--- config.mk ---
export PLATFORM = ihp-sg13g2
export DESIGN_NAME = prog_loader
export DESIGN_NICKNAME = d
export VERILOG_FILES = /design/src/rtl/prog_loader.sv
export SDC_FILE = /design/constraint.sdc
export NUM_CORES = 1
export LEC_CHECK = 0
export BUFFER_PORTS_ARGS = -buffer_cell sg13g2_buf_2
export CAP_MARGIN = 20
export CORE_UTILIZATION = 30
export DETAILED_ROUTE_END_ITERATION = 7
export PLACE_DENSITY = 0.58
export SETUP_SLACK_MARGIN = 0.4
export SYNTH_ARGS = -nofsm -noshare
export SYNTH_HDL_FRONTEND = slang
export SYNTH_SLANG_ARGS = --single-unit
--- constraint.sdc ---
create_clock -name clk -period 1.2 [get_ports clk]
set_input_delay 0.06 -clock clk [delete_from_list [all_inputs] [get_ports clk]]
set_output_delay 0.06 -clock clk [all_outputs]
set_load 0.02 [all_outputs]
--- src/rtl/prog_loader.sv ---
// Runtime program loader: turns a framed byte stream into RAM word writes and holds the CPU in reset meanwhile.
// Optional feature macro: LOADER_CHECKSUM_EN (trailing XOR checksum byte required and checked).
module prog_loader #(
    parameter int unsigned ADDR_W    = 11,
    parameter int unsigned DATA_W    = 32,
    parameter logic [7:0]  SYNC_BYTE = 8'hA5
) (
    input  logic              clk,
    input  logic              rst_n,
    input  logic [7:0]        in_data,
    input  logic              in_valid,
    output logic              in_ready,
    output logic              mem_wr_en,
    output logic [ADDR_W-1:0] mem_addr,
    output logic [DATA_W-1:0] mem_wdata,
    output logic              cpu_rst_n,
    output logic [ADDR_W-1:0] start_pc,
    output logic              load_done,
    output logic              load_err
);

    localparam int unsigned CNT_W     = 16;
    localparam int unsigned MAX_WORDS = 2 ** ADDR_W;

    typedef enum logic [3:0] {
        IDLE, ADDR0, ADDR1, CNT0, CNT1, DATA, CSUM, DONE, ERR
    } state_t;

    state_t              state_q, state_nxt;
    logic [7:0]          addr_lo_q, addr_lo_nxt;
    logic [7:0]          cnt_lo_q, cnt_lo_nxt;
    logic [ADDR_W-1:0]   start_q, start_nxt;
    logic [ADDR_W-1:0]   wr_addr_q, wr_addr_nxt;
    logic [CNT_W-1:0]    words_left_q, words_left_nxt;
    logic [1:0]          byte_idx_q, byte_idx_nxt;
    logic [DATA_W-1:0]   shift_q, shift_nxt;
`ifdef LOADER_CHECKSUM_EN
    logic [7:0]          csum_q, csum_nxt;
`endif

    logic                mem_wr_en_nxt;
    logic [ADDR_W-1:0]   mem_addr_nxt;
    logic [DATA_W-1:0]   mem_wdata_nxt;
    logic                cpu_rst_n_nxt;
    logic [ADDR_W-1:0]   start_pc_nxt;
    logic                load_done_nxt;
    logic                load_err_nxt;

    logic                accept;
    logic                is_sync;
    logic [CNT_W-1:0]    cnt_full;

    assign accept   = in_valid & in_ready;
    assign is_sync  = (in_data == SYNC_BYTE);
    assign cnt_full = {in_data, cnt_lo_q};

    // State and output registers
    always_ff @(posedge clk) begin
        if (!rst_n) begin
            state_q      <= IDLE;
            addr_lo_q    <= '0;
            cnt_lo_q     <= '0;
            start_q      <= '0;
            wr_addr_q    <= '0;
            words_left_q <= '0;
            byte_idx_q   <= '0;
            shift_q      <= '0;
`ifdef LOADER_CHECKSUM_EN
            csum_q       <= '0;
`endif
            in_ready     <= 1'b0;
            mem_wr_en    <= 1'b0;
            mem_addr     <= '0;
            mem_wdata    <= '0;
            cpu_rst_n    <= 1'b0;
            start_pc     <= '0;
            load_done    <= 1'b0;
            load_err     <= 1'b0;
        end else begin
            state_q      <= state_nxt;
            addr_lo_q    <= addr_lo_nxt;
            cnt_lo_q     <= cnt_lo_nxt;
            start_q      <= start_nxt;
            wr_addr_q    <= wr_addr_nxt;
            words_left_q <= words_left_nxt;
            byte_idx_q   <= byte_idx_nxt;
            shift_q      <= shift_nxt;
`ifdef LOADER_CHECKSUM_EN
            csum_q       <= csum_nxt;
`endif
            in_ready     <= 1'b1;
            mem_wr_en    <= mem_wr_en_nxt;
            mem_addr     <= mem_addr_nxt;
            mem_wdata    <= mem_wdata_nxt;
            cpu_rst_n    <= cpu_rst_n_nxt;
            start_pc     <= start_pc_nxt;
            load_done    <= load_done_nxt;
            load_err     <= load_err_nxt;
        end
    end

    // Frame parser: next state and next output values
    always_comb begin
        state_nxt      = state_q;
        addr_lo_nxt    = addr_lo_q;
        cnt_lo_nxt     = cnt_lo_q;
        start_nxt      = start_q;
        wr_addr_nxt    = wr_addr_q;
        words_left_nxt = words_left_q;
        byte_idx_nxt   = byte_idx_q;
        shift_nxt      = shift_q;
`ifdef LOADER_CHECKSUM_EN
        csum_nxt       = csum_q;
`endif
        mem_wr_en_nxt  = 1'b0;
        mem_addr_nxt   = mem_addr;
        mem_wdata_nxt  = mem_wdata;
        cpu_rst_n_nxt  = cpu_rst_n;
        start_pc_nxt   = start_pc;
        load_done_nxt  = load_done;
        load_err_nxt   = load_err;

        case (state_q)
            IDLE: begin
                if (accept && is_sync) begin
                    state_nxt     = ADDR0;
                    cpu_rst_n_nxt = 1'b0;
                end
            end
            ADDR0: begin
                if (accept) begin
                    addr_lo_nxt = in_data;
                    state_nxt   = ADDR1;
                end
            end
            ADDR1: begin
                if (accept) begin
                    start_nxt = ADDR_W'({in_data, addr_lo_q});
                    state_nxt = CNT0;
                end
            end
            CNT0: begin
                if (accept) begin
                    cnt_lo_nxt = in_data;
                    state_nxt  = CNT1;
                end
            end
            CNT1: begin
                if (accept) begin
                    wr_addr_nxt    = start_q;
                    words_left_nxt = cnt_full;
                    byte_idx_nxt   = 2'd0;
`ifdef LOADER_CHECKSUM_EN
                    csum_nxt       = 8'h00;
`endif
                    if (32'(cnt_full) > MAX_WORDS) begin
                        state_nxt     = ERR;
                        load_err_nxt  = 1'b1;
                        load_done_nxt = 1'b0;
                        cpu_rst_n_nxt = 1'b0;
                    end else if (cnt_full == '0) begin
`ifdef LOADER_CHECKSUM_EN
                        state_nxt     = CSUM;
`else
                        state_nxt     = DONE;
                        cpu_rst_n_nxt = 1'b1;
                        start_pc_nxt  = start_q;
                        load_done_nxt = 1'b1;
                        load_err_nxt  = 1'b0;
`endif
                    end else begin
                        state_nxt = DATA;
                    end
                end
            end
            DATA: begin
                if (accept) begin
                    shift_nxt    = {in_data, shift_q[DATA_W-1:8]};
                    byte_idx_nxt = byte_idx_q + 2'd1;
`ifdef LOADER_CHECKSUM_EN
                    csum_nxt     = csum_q ^ in_data;
`endif
                    // Fourth byte completes the word: write it and advance the wrapping address
                    if (byte_idx_q == 2'd3) begin
                        mem_wr_en_nxt  = 1'b1;
                        mem_addr_nxt   = wr_addr_q;
                        mem_wdata_nxt  = {in_data, shift_q[DATA_W-1:8]};
                        wr_addr_nxt    = wr_addr_q + ADDR_W'(1);
                        words_left_nxt = words_left_q - CNT_W'(1);
                        if (words_left_q == CNT_W'(1)) begin
`ifdef LOADER_CHECKSUM_EN
                            state_nxt     = CSUM;
`else
                            state_nxt     = DONE;
                            cpu_rst_n_nxt = 1'b1;
                            start_pc_nxt  = start_q;
                            load_done_nxt = 1'b1;
                            load_err_nxt  = 1'b0;
`endif
                        end
                    end
                end
            end
`ifdef LOADER_CHECKSUM_EN
            CSUM: begin
                if (accept) begin
                    if (in_data == csum_q) begin
                        state_nxt     = DONE;
                        cpu_rst_n_nxt = 1'b1;
                        start_pc_nxt  = start_q;
                        load_done_nxt = 1'b1;
                        load_err_nxt  = 1'b0;
                    end else begin
                        state_nxt     = ERR;
                        load_err_nxt  = 1'b1;
                        load_done_nxt = 1'b0;
                        cpu_rst_n_nxt = 1'b0;
                    end
                end
            end
`endif
            DONE, ERR: begin
                if (accept && is_sync) begin
                    state_nxt     = ADDR0;
                    load_done_nxt = 1'b0;
                    load_err_nxt  = 1'b0;
                    cpu_rst_n_nxt = 1'b0;
                end
            end
            default: state_nxt = IDLE;
        endcase
    end

endmodule

### After elaboration in Yosys (flattened, before gate mapping)

Index checks and enable logic that the tools add are counted.

* flip-flop bits (word level): 151
* input bits: 11
* output and inout port bits: 59
* word-level logic and storage cells: 110

* add/subtract/negate cells: 3
* order comparisons: 1
* equal/unequal tests: 22
* multiplexer cells: 47
* bitwise logic cells: 1
* reduce and logical (&&, ||, !) cells: 20

Operators with widths (count)
* $mux 11: 9
* $mux 16: 3
* $pmux 11 s2: 2
* $mux 4: 9
* $pmux 16 s2: 1
* $pmux 4 s6: 1
* $reduce_and 7->1: 3
* $ne 2x2->1 const B: 10
* $eq 16x1->1 const B: 1
* $gt 16x12->1 const B: 1
* $logic_not 16->1: 1
* $sub 16x1->16 const B: 1
* $mux 1: 15
* $eq 4x3->1 const B: 3
* $add 11x1->11 const B: 1
* $pmux 1 s3: 3
* $reduce_and 3->1: 3
* $eq 4x2->1 const B: 2
* $eq 8x8->1 const B: 1
* $reduce_and 2->1: 4
* $reduce_and 8->1: 1
* $mux 2: 3
* $reduce_bool 3->1: 2
* $eq 4x1->1 const B: 1
* other kinds (13): 13

### Logic depth before layout (Yosys ltp)

Gate-level depths: netlist (run 1).

* depth after elaboration: 5
* gate-level depth with buffers: 10
* mapped depth without buffers: 6

### Worst setup path before layout (run 1)

Ideal clock, no wire load.

* path kind: register -> register
* from: register words_left_q[9]
* to: register start_pc[0]
* library setup time: 0.126 ns
* arrival time: 1.146 ns
* data required time: 1.074 ns
* setup slack: -0.072 ns
* cell stages (with the launch flop): 9
* buffers on the path: 2
* period minus slack after synthesis: 1.272 ns
* path through: dfrbpq_1 > or3_1 > nor4_2 > nand4_1 > a221oi_1 > buf_4 > buf_8 > nand2b_1 > a21oi_1

* cells in the longest elaborated chain, start to end: 3

RTL lines
* start: declaration: line 34 `logic [CNT_W-1:0] words_left_q, words_left_nxt;`
* start signal: assignment: line 85 `words_left_q <= words_left_nxt;`
* $eq 16x1->1: line 190 `if (words_left_q == CNT_W'(1)) begin`
* $ne 2x2->1 (no line)
* $reduce_and 7->1 (no line)
* end signal: assignment: line 96 `start_pc <= start_pc_nxt;`
* end: declaration: line 17 `output logic [ADDR_W-1:0] start_pc,`

Every way passes these cells.
A chain may end at the register's enable or synchronous reset.

### Final worst setup path (run 1)

* from: register words_left_q[10]
* to: register start_pc[4]

Same word-level chain as after synthesis.

==> key figures, run 1 <==
Outcome
  – Status: complete, but fails checks
  – Failing checks: max-fanout violations, negative setup slack

Logic synthesis
  – Mean Syn Cell Area: 16.4 sq um
  – Leading area contributor after synthesis: dfrbpq_1
  – Synthesized instance count: 792
  – Top-area cell type share of the netlist area: 0.538
  – Largest cells by area after synthesis: dfrbpq_1 (54%), a21oi_1 (7.4%), nand2_1 (6.6%)
  – YS warnings: 1
  – Yosys cell types: 34
  – Seq cells post-synth: 143
  – Seq/Total Area, Yosys: 0.538
  – Mapped cell area: 13000 sq um

Layout
  – Fillers: 2432
  – Commonest cells after routing, fill and taps aside: tiehi (143), buf_1 (139), dfrbpq_1 (129), buf_2 (101), nand2_2 (89)
  – Area delta synth->final: 57.5%
  – Final nets: 1250
  – # diodes: 0
  – Area of the multi-input gates: 6130 sq um
  – Sequential cell area: 7030 sq um
  – Cell Count, Final, Fillers Out: 1252
  – Share of layout cells above drive strength 1: 0.353
  – Most common cell after layout, fill and taps aside: tiehi
  – Post-route cell area: 20500 sq um

Place
  – Placed cells: 1133
  – GPL Wtd Cong: 0.481
  – Port Buffers: 69
  – Post-DP Area: 16100 sq um
  – DP HPWL: 22300 um

Power
  – Reg power frac: 0.515
  – Pleak: 1.54 uW
  – Sw Ratio: 0.160
  – Sw Pwr: 2000 uW
  – Worst IR Drop VDD: 14.3 mV
  – Clock network power share: 0.460
  – Pwr dens: 613 nW/um^2
  – Combinational power share: 0.025
  – P_int: 10600 uW

Timing
  – Final worst-path cycle share: 1.14
  – RSZ-0062 raised after global routing: yes
  – Max-fanout violation count: 1
  – PnR worst setup slack: -0.165 ns
  – Final Skew: 0.0184 ns
  – Setup-failing EPs final: 41
  – Final Hold Violating Endpoints: 0
  – Fmax: 733 MHz
  – Slew Limit Fails: 0
  – Final min period: 1.37 ns
  – Rel. slew slack: 0.882
  – Slew @ Worst Pin: 0.296 ns

Global route
  – Gr usage total: 0.0703
  – Largest net degree at the start of global routing: 17
  – Number of global-route vias before repair: 6986
  – First-pass GRT wire length: 47600 um
  – GRT overflow: 0
  – Initial antenna violation count: 0

Drt
  – WL Metal2: 17100 um
  – Length of routed Metal4 wiring: 1420 um
  – Antenna viol nets, final: 0
  – # DRC: 0
  – Via count: 6776
  – DR iter-0 viols: 367
  – DRT Pass-1 Iters: 4
  – Vias/cell: 5.41
  – WL final: 31400 um
  – Wire per inst: 25.1 um
  – Routed Metal3 length: 12800 um

Clocking
  – Htree depth: 5
  – Worst skew pair latency: 0.38 ns
  – CTS Root Cell: buf_8
  – CTS tree: done
  – Clk slew on worst S/H paths: 0.03 ns
  – CTS sink count: 143
  – Clock buffer count from CTS: 49
  – Clock buffer depth: 3

Floorplanning
  – Core ar.: 42400 sq um
  – Die width: 243 um
  – Die Ht: 243 um
  – Initial Util: 0.307
  – Ports: 70
  – Die area: 59200 sq um
  – Tap cells: 0
  – Core Rows: 54

Setup path
  – Crit path max fanout: 5
  – Crit end category: flop
  – Crit Path Class: flop to flop
  – CP Data Arrival Time: 1.61 ns
  – Required time worst endpoint: 1.44 ns
  – Startpoint type of the worst setup path: flop

Run
  – # Max-Cap Violations: 0

Worst hold path
  – Type of the worst min-delay path: input pin to flop
## synthesized netlist by cell type
library cell and n:
a21o_1 7, a21oi_1 106, a221oi_1 2, a22oi_1 23, and2_1 28, and3_1 6
and4_1 5, buf_1 44, buf_2 21, buf_4 6, buf_8 3, dfrbpq_1 143
inv_1 10, mux2_1 21, nand2_1 119, nand2_2 2, nand2b_1 66, nand2b_2 1
nand3_1 10, nand3b_1 1, nand4_1 10, nor2_1 32, nor2_2 2, nor2b_1 8
nor2b_2 1, nor3_1 17, nor3_2 1, nor4_1 6, nor4_2 4, o21ai_1 78
or2_1 4, or3_1 3, or4_1 1, tiehi 1
## stage by stage
stage | power (uW) | setup TNS (ns) | setup slack (ns) | hold WS (ns) | util
floorplan | 6690 | -0.435 | -0.0392 | 0.0921 | -
global placement | 6790 | -5.16 | -0.164 | 0.266 | 0.380
finish | 12600 | -2.54 | -0.165 | 0.0338 | 0.483
global route | 12900 | -7.47 | -0.262 | 0.0102 | 0.483
CTS | 12600 | -2.23 | -0.161 | 0.00597 | 0.466
detailed placement | 6790 | -6.30 | -0.203 | 0.257 | 0.380
## registers in the layout, indices dropped and copies added (netlist names)
name	count
in_ready	1
start_pc	11
words_left_q	16
byte_idx_q	2
start_q	11
load_err	1
mem_wr_en	1
shift_q	24
mem_addr	11
cnt_lo_q	8
load_done	1
addr_lo_q	8
mem_wdata	32
cpu_rst_n	1
state_q	4
wr_addr_q	11
## routing by layer
metal / vias to the layer above / track usage / share of wire
Metal5: - / 0 / 0.0013
Metal4: 2 / 0 / 0.045
Metal1: 3612 / - / -
Metal3: 136 / 0.107 / 0.41
Metal2: 3026 / 0.182 / 0.54
## cell type report
| class | count | share of cell area |
|---|---|---|
| Timing Repair Buffer | 328 | 0.228 |
| Inverter | 10 | 0.00265 |
| Tie cell | 143 | 0.0506 |
| Clock inverter | 15 | 0.00398 |
| Sequential cell | 143 | 0.343 |
| Clock buffer | 49 | 0.0733 |
| Multi-Input combinational cell | 564 | 0.299 |
## worst paths after layout
check / startpoint / end / slack, ns / depth (start not counted)
setup / recovery: words_left_q[10] / start_pc[4] / -0.17 / 8
hold / removal: in_data[4] / shift_q[28] / 0.03 / 4
setup reg to reg: words_left_q[10] / start_pc[4] / -0.17 / 8
hold reg to reg: load_err / load_err / 0.29 / 2
## worst max-delay path, stage by stage, from the launching register on
cell and delay, ns:
dfrbpq_2 0.18, or3_1 0.16, nor4_2 0.17, nand4_1 0.13, a221oi_1 0.17, buf_2 0.16
buf_2 0.12, nand2_1 0.06, a21oi_1 0.08
## power by group through the flow
stage	combinational, uW	sequential (uW)	clock (uW)
floorplan	165	6520	0
global placement	262	6520	0
detailed placement	262	6530	0
CTS	294	6470	5850
global route	352	6470	6110
finish	317	6470	5780
## what timing repair did
item | CTS | global route
resized for setup | 220 | 86
gates cloned | 0 | 0
setup buffers | 35 | 15
hold buffers | 5 | 0
setup endpoints to repair | 143 | 149
pin swaps | 92 | 57
endpoints found under the hold margin | 7 | 0
## cell families (layout without fill, tap and decap cells)
kind of cell           after synthesis  count (layout)  share of synthesized area
buffers and inverters               84             402                     0.0555
multiplexers                        21              21                     0.0293
flip-flops                         143             143                      0.538
AO/OA/AOI/OAI                      216             216                      0.156
other                                1             143                   0.000558
AND/OR/NAND/NOR                    327             327                      0.220
Power figures use the tool's default switching activity.
==> run 2, diff against run 1 <==
RECOVER_POWER = 25   (was not set)
==> run 2 against run 1 <==
Effect of this change:
- the flow still finishes with violations (max-fanout violations, negative setup slack)
- setup slack worse by 0.015 ns
- via count about the same
- global-route usage did not move
- non-clock buffer count unchanged
- first-iteration DRC count down 4.6%
- hold slack got worse by 0.0022 ns
- die area is the same
- critical endpoint unchanged
==> key figures, run 2 (same netlist as run 1, synthesis figures left out) <==
Setup path
  – Required time worst endpoint: 1.44 ns (about the same)
  – Critical path, cell by cell: or3_1, nor4_2, nand4_1, a221oi_1, buf_2, buf_2, nand2_1, a21oi_1
  – Most common cell on crit path: buf_2
  – Crit end category: flop
  – Crit path max-delay family: simple AND/OR/NAND/NOR gates
  – Crit path max fanout: 5 (unchanged)
  – Crit-path slowest cell: dfrbpq_2
  – Slowest stage delay, CP: 0.18 ns (about the same)
  – Bufs and invs on worst path: 2 (unchanged)
  – Startpoint type of the worst setup path: flop
  – CP Data Arrival Time: 1.62 ns (about the same)
  – Crit Path Class: flop to flop

Layout
  – Share of layout cells above drive strength 1: 0.335 (-0.0184)
  – Biggest regs: mem_wdata x32, shift_q x24, words_left_q x16
  – Most common cell after layout, fill and taps aside: buf_1
  – Post-route cell area: 20500 sq um (-0.20%)
  – Area of the multi-input gates: 6130 sq um (unchanged)
  – Commonest cells after routing, fill and taps aside: buf_1 (159), tiehi (143), dfrbpq_1 (132), nand2_2 (89), buf_2 (81)
  – Sequential cell area: 7030 sq um (about the same)
  – Fillers: 2444 (+0.49%)
  – Max reg flops: 32 (unchanged)
  – Largest register by flop count: mem_wdata
  – Area delta synth->final: 57.2%
  – Final nets: 1250 (unchanged)
  – # diodes: 0 (unchanged)

Clocking
  – Clock buffer depth: 3 (unchanged)
  – Htree depth: 5 (unchanged)
  – Worst skew pair latency: 0.37 ns (about the same)
  – CTS Root Cell: buf_8
  – Clock buffer count from CTS: 49 (unchanged)
  – CTS sink count: 143 (unchanged)
  – Clk slew on worst S/H paths: 0.03 ns (about the same)
  – CTS tree: done

Timing
  – Slew @ Worst Pin: 0.334 ns (+0.0374 ns)
  – Max-fanout violation count: 1 (unchanged)
  – Final Hold Violating Endpoints: 0 (unchanged)
  – Setup-failing EPs final: 43 (+4.9%)
  – Final min period: 1.38 ns (+0.0153 ns)
  – Fmax: 724 MHz (-1.1%)
  – Final worst-path cycle share: 1.15 (+0.0127)
  – Final Skew: 0.0133 ns (-0.00516 ns)
  – Rel. slew slack: 0.867 (-0.0149)
  – Slew Limit Fails: 0 (unchanged)
  – RSZ-0062 raised after global routing: yes
  – PnR worst setup slack: -0.180 ns (-0.0153 ns)

Floorplanning
  – Ports: 70 (unchanged)
  – Core ar.: 42400 sq um (unchanged)
  – Core Rows: 54 (unchanged)
  – Die Ht: 243 um (unchanged)
  – Die width: 243 um (unchanged)
  – Initial Util: 0.307 (unchanged)
  – Tap cells: 0 (unchanged)
  – Die area: 59200 sq um (unchanged)

Drt
  – WL final: 31400 um (about the same)
  – DRT Pass-1 Iters: 4 (unchanged)
  – Vias/cell: 5.41 (about the same)
  – Routed Metal3 length: 12800 um (-0.15%)
  – Length of routed Metal4 wiring: 1110 um (-22%)
  – Antenna viol nets, final: 0 (unchanged)
  – WL Metal2: 17500 um (+2.2%)
  – DR iter-0 viols: 350 (-4.6%)
  – Via count: 6771 (-0.074%)
  – Wire per inst: 25.1 um (about the same)
  – # DRC: 0 (unchanged)

Place
  – Post-Place Setup Slack: -0.203 ns (unchanged)
  – DP HPWL: 22300 um (unchanged)
  – Post-DP Area: 16100 sq um (unchanged)
  – Port Buffers: 69 (unchanged)
  – GPL Wtd Cong: 0.481 (unchanged)

Global route
  – Initial antenna violation count: 0 (unchanged)
  – First-pass GRT wire length: 47600 um (unchanged)
  – Gr usage total: 0.0703 (unchanged)
  – Largest net degree at the start of global routing: 17 (unchanged)
  – Number of global-route vias before repair: 6986 (unchanged)
  – GRT overflow: 0 (unchanged)

Power
  – Pleak: 1.54 uW (about the same)
  – Final Power: 12600 uW (about the same)
  – Worst IR Drop VDD: 14.3 mV (about the same)
  – Pwr dens: 614 nW/um^2 (+0.28%)

Outcome
  – Failing checks: max-fanout violations, negative setup slack
  – Status: complete, but fails checks

Worst hold path
  – Type of the worst min-delay path: input pin to flop

Run
  – # Max-Cap Violations: 0 (unchanged)
==> run 2: cell types whose count changed in the layout (fill, tap and decap cells not counted) <==
cell | previous run | this run
dfrbpq_2 | 14 | 11
buf_1 | 139 | 159
dfrbpq_1 | 129 | 132
buf_2 | 101 | 81
==> run 2: through the flow <==
step           TNS [ns]  std cells   util  hold slack (ns)
4_1_cts           -2.23       1237  0.466          0.00597
5_1_grt           -7.47       1252  0.482           0.0102
3_3_place_gp      -5.16       1133  0.380            0.266
3_5_place_dp      -6.30       1133  0.380            0.257
6_report          -2.80       1252  0.482           0.0316
2_1_floorplan    -0.435        934      -           0.0921
==> run 2: worst paths after layout <==
kind / start / slack [ns] / depth (start not counted) / end
hold reg to reg: load_err / 0.29 / 2 / load_err
setup reg to reg: words_left_q[11] / -0.18 / 8 / start_pc[4]
hold / removal: in_data[4] / 0.03 / 4 / shift_q[28]
setup / recovery: words_left_q[11] / -0.18 / 8 / start_pc[4]
==> run 2: repair_timing <==
action	in CTS	in global routing
endpoints found under the setup margin	143	149
setup buffers	35	15
pin swaps	92	57
cloned	0	0
hold buffers	5	0
gates resized for setup	220	86
hold endpoints to repair	7	0
==> run 2: final cells by class <==
class,instances,area share
repair buffers,328,0.226
clock inverters,15,0.00399
tie cells,143,0.0507
inverters,10,0.00266
flip-flops and latches,143,0.343
multi-input cells,564,0.300
clock buffers,49,0.0735
==> run 2: power breakdown <==
part           total [uW]  internal [uW]  switching [uW]
logic                 319            104             215
clock network        5780           3990            1790
registers            6470           6470            5.43
total               12600          10600            2020
==> run 2: metal layers <==
metal,share of wire,GRT usage
Metal5,0,0
Metal4,0.035,0
Metal3,0.41,0.107
Metal2,0.56,0.182
==> run 2: worst min-delay path: cells and delay by family <==
kind / cells / cell delay (ns)
AOI/OAI and AO/OA: 1 / 0.04
buffers and inverters: 2 / 0.21
and+or+nand+nor: 1 / 0.05
==> run 3, diff against run 2 <==
PLACE_DENSITY = 0.57   (was 0.58)
clock period = 1.3 ns   (was 1.2 ns; I/O delays follow)
==> run 3 against run 2 <==
Effect of this change:
- the run still ends with max-fanout violations, negative setup slack unresolved
- total power is 8.3% lower
- clock power fell by 8.3%
- critical path type unchanged
- setup slack better by 0.12 ns
- combinational power decreased by 18%
- largest power group unchanged
==> key figures, run 3 (same netlist as run 1, synthesis figures left out) <==
Timing
  – Max-fanout violation count: 1 (unchanged)
  – Final Hold Violating Endpoints: 0 (unchanged)
  – Setup-failing EPs final: 18 (-58%)
  – Final Skew: 0.0255 ns (+0.0122 ns)
  – Rel. slew slack: 0.881 (+0.0139)
  – Fmax: 733 MHz (+1.2%)
  – Final worst-path cycle share: 1.05 (-0.101)
  – Slew Limit Fails: 0 (unchanged)
  – PnR worst setup slack: -0.0647 ns (+0.116 ns)
  – Final min period: 1.36 ns (-0.0157 ns)
  – Slew @ Worst Pin: 0.299 ns (-0.0350 ns)
  – RSZ-0062 raised after global routing: yes

Layout
  – Largest register by flop count: mem_wdata
  – Final nets: 1233 (-1.4%)
  – Share of layout cells above drive strength 1: 0.329 (-0.00592)
  – Fillers: 2424 (-0.82%)
  – Max reg flops: 32 (unchanged)
  – # diodes: 0 (unchanged)
  – Area delta synth->final: 56.4%
  – Biggest regs: mem_wdata x32, shift_q x24, words_left_q x16
  – Sequential cell area: 7020 sq um (about the same)
  – Most common cell after layout, fill and taps aside: buf_1
  – Area of the multi-input gates: 6100 sq um (-0.53%)
  – Final Util: 0.480 (-0.00261)
  – Commonest cells after routing, fill and taps aside: buf_1 (147), tiehi (143), dfrbpq_1 (135), nand2_2 (89)

Global route
  – GRT overflow: 0 (unchanged)
  – Number of global-route vias before repair: 6918 (-0.97%)
  – Largest net degree at the start of global routing: 17 (unchanged)
  – Initial antenna violation count: 0 (unchanged)
  – First-pass GRT wire length: 45900 um (-3.5%)
  – Gr usage total: 0.0672 (-0.00307)

Setup path
  – Crit path max fanout: 7 (+2)
  – Crit path max-delay family: simple AND/OR/NAND/NOR gates
  – Critical path, cell by cell: or3_1, nor4_2, buf_1, buf_2, a21o_1, and3_2, mux2_1, and2_1
  – Bufs and invs on worst path: 2 (unchanged)
  – CP Data Arrival Time: 1.63 ns (about the same)
  – Crit-path slowest cell: and3_2
  – Startpoint type of the worst setup path: flop
  – Crit end category: flop
  – Required time worst endpoint: 1.56 ns (+0.12 ns)
  – Crit Path Class: flop to flop
  – Slowest stage delay, CP: 0.20 ns (+0.02 ns)

Power
  – Worst IR Drop VDD: 9.93 mV (-31%)
  – Pleak: 1.55 uW (+0.68%)
  – Final Power: 11500 uW (-8.3%)
  – Pwr dens: 567 nW/um^2 (-7.8%)

Floorplanning
  – Die area: 59200 sq um (unchanged)
  – Tap cells: 0 (unchanged)
  – Core ar.: 42400 sq um (unchanged)
  – Initial Util: 0.307 (unchanged)
  – Die width: 243 um (unchanged)
  – Core Rows: 54 (unchanged)
  – Ports: 70 (unchanged)
  – Die Ht: 243 um (unchanged)

Place
  – Post-Place Setup Slack: -0.190 ns (+0.0128 ns)
  – Port Buffers: 69 (unchanged)
  – DP HPWL: 21300 um (-4.6%)
  – GPL Wtd Cong: 0.493 (+2.3%)

Clocking
  – CTS sink count: 143 (unchanged)
  – Clock buffer count from CTS: 49 (unchanged)
  – CTS tree: done
  – CTS Root Cell: buf_8
  – Clk slew on worst S/H paths: 0.03 ns (about the same)
  – Worst skew pair latency: 0.38 ns (about the same)
  – Clock buffer depth: 3 (unchanged)
  – Htree depth: 5 (unchanged)

Run
  – # Max-Cap Violations: 0 (unchanged)

Drt
  – Max layer used: Metal4
  – DRT Pass-1 Iters: 4 (unchanged)
  – Vias/cell: 5.42 (+0.30%)
  – WL Metal2: 16300 um (-7.1%)
  – Length of routed Metal4 wiring: 1080 um (-2.7%)
  – Antenna viol nets, final: 0 (unchanged)
  – # DRC: 0 (unchanged)
  – Wire per inst: 24.6 um (-1.9%)
  – Routed Metal3 length: 13000 um (+1.9%)
  – WL final: 30400 um (-3.3%)
  – DR iter-0 viols: 348 (-0.57%)
  – Via count: 6699 (-1.1%)

Outcome
  – Status: complete, but fails checks
  – Failing checks: max-fanout violations, negative setup slack

Worst hold path
  – Type of the worst min-delay path: input pin to flop
[run 3: changes by cell type in the layout (fill, tap and decap cells not counted), sizes merged]
cell         delta
dlygate4sd3     -1
buf            -16
[run 3: cell type report]
| type | instances | area share |
|---|---|---|
| Inverter | 10 | 0.00267 |
| Clock buffer | 49 | 0.0739 |
| Tie cell | 143 | 0.0510 |
| Multi-Input combinational cell | 564 | 0.300 |
| Timing Repair Buffer | 311 | 0.224 |
| Sequential cell | 143 | 0.345 |
| Clock inverter | 15 | 0.00401 |
[run 3: power by group]
| group | internal (uW) | total (uW) | switching [uW] |
|---|---|---|---|
| logic | 72.2 | 262 | 190 |
| clock network | 3680 | 5300 | 1620 |
| registers | 5970 | 5970 | 3.12 |
[run 3: tightest hold or removal path, cell delays in order]
cell and delay (ns):
buf_2 0.09, buf_1 0.12, nand2_2 0.04, a21oi_2 0.05
[run 3: through the flow]
step                      instances  setup TNS (ns)  hold WS, ns  instance area [sq um]
final                          1235          -0.733       0.0456                  20400
after global routing           1235           -6.55       0.0108                  20400
after CTS                      1206          -0.693       0.0151                  19400
after detailed placement       1096           -7.59        0.283                  15700
after global placement         1096           -1.66        0.279                  15700
after floorplan                 934               0       0.0971                  14800
[run 3: final timing paths]
kind	start	to	slack, ns	depth (start not counted)
setup / recovery	words_left_q[9]	state_q[3]	-0.06	8
hold / removal	in_data[2]	mem_wdata[26]	0.05	4
setup reg to reg	words_left_q[9]	state_q[3]	-0.06	8
hold reg to reg	mem_addr[7]	mem_addr[7]	0.30	2
[run 3: repair_timing]
| item | 4_1_cts | 5_1_grt |
|---|---|---|
| pin swaps | 82 | 61 |
| hold endpoints to repair | 6 | 9 |
| gates resized for setup | 214 | 94 |
| endpoints found under the setup margin | 142 | 143 |
| hold buffers | 2 | 2 |
| setup buffers | 44 | 27 |
[run 3: metal layers]
layer   GRT usage  vias up
Metal1          -     3570
Metal2      0.166     3007
Metal3      0.107      122
Metal4    0.00118        0
Metal5          0        -
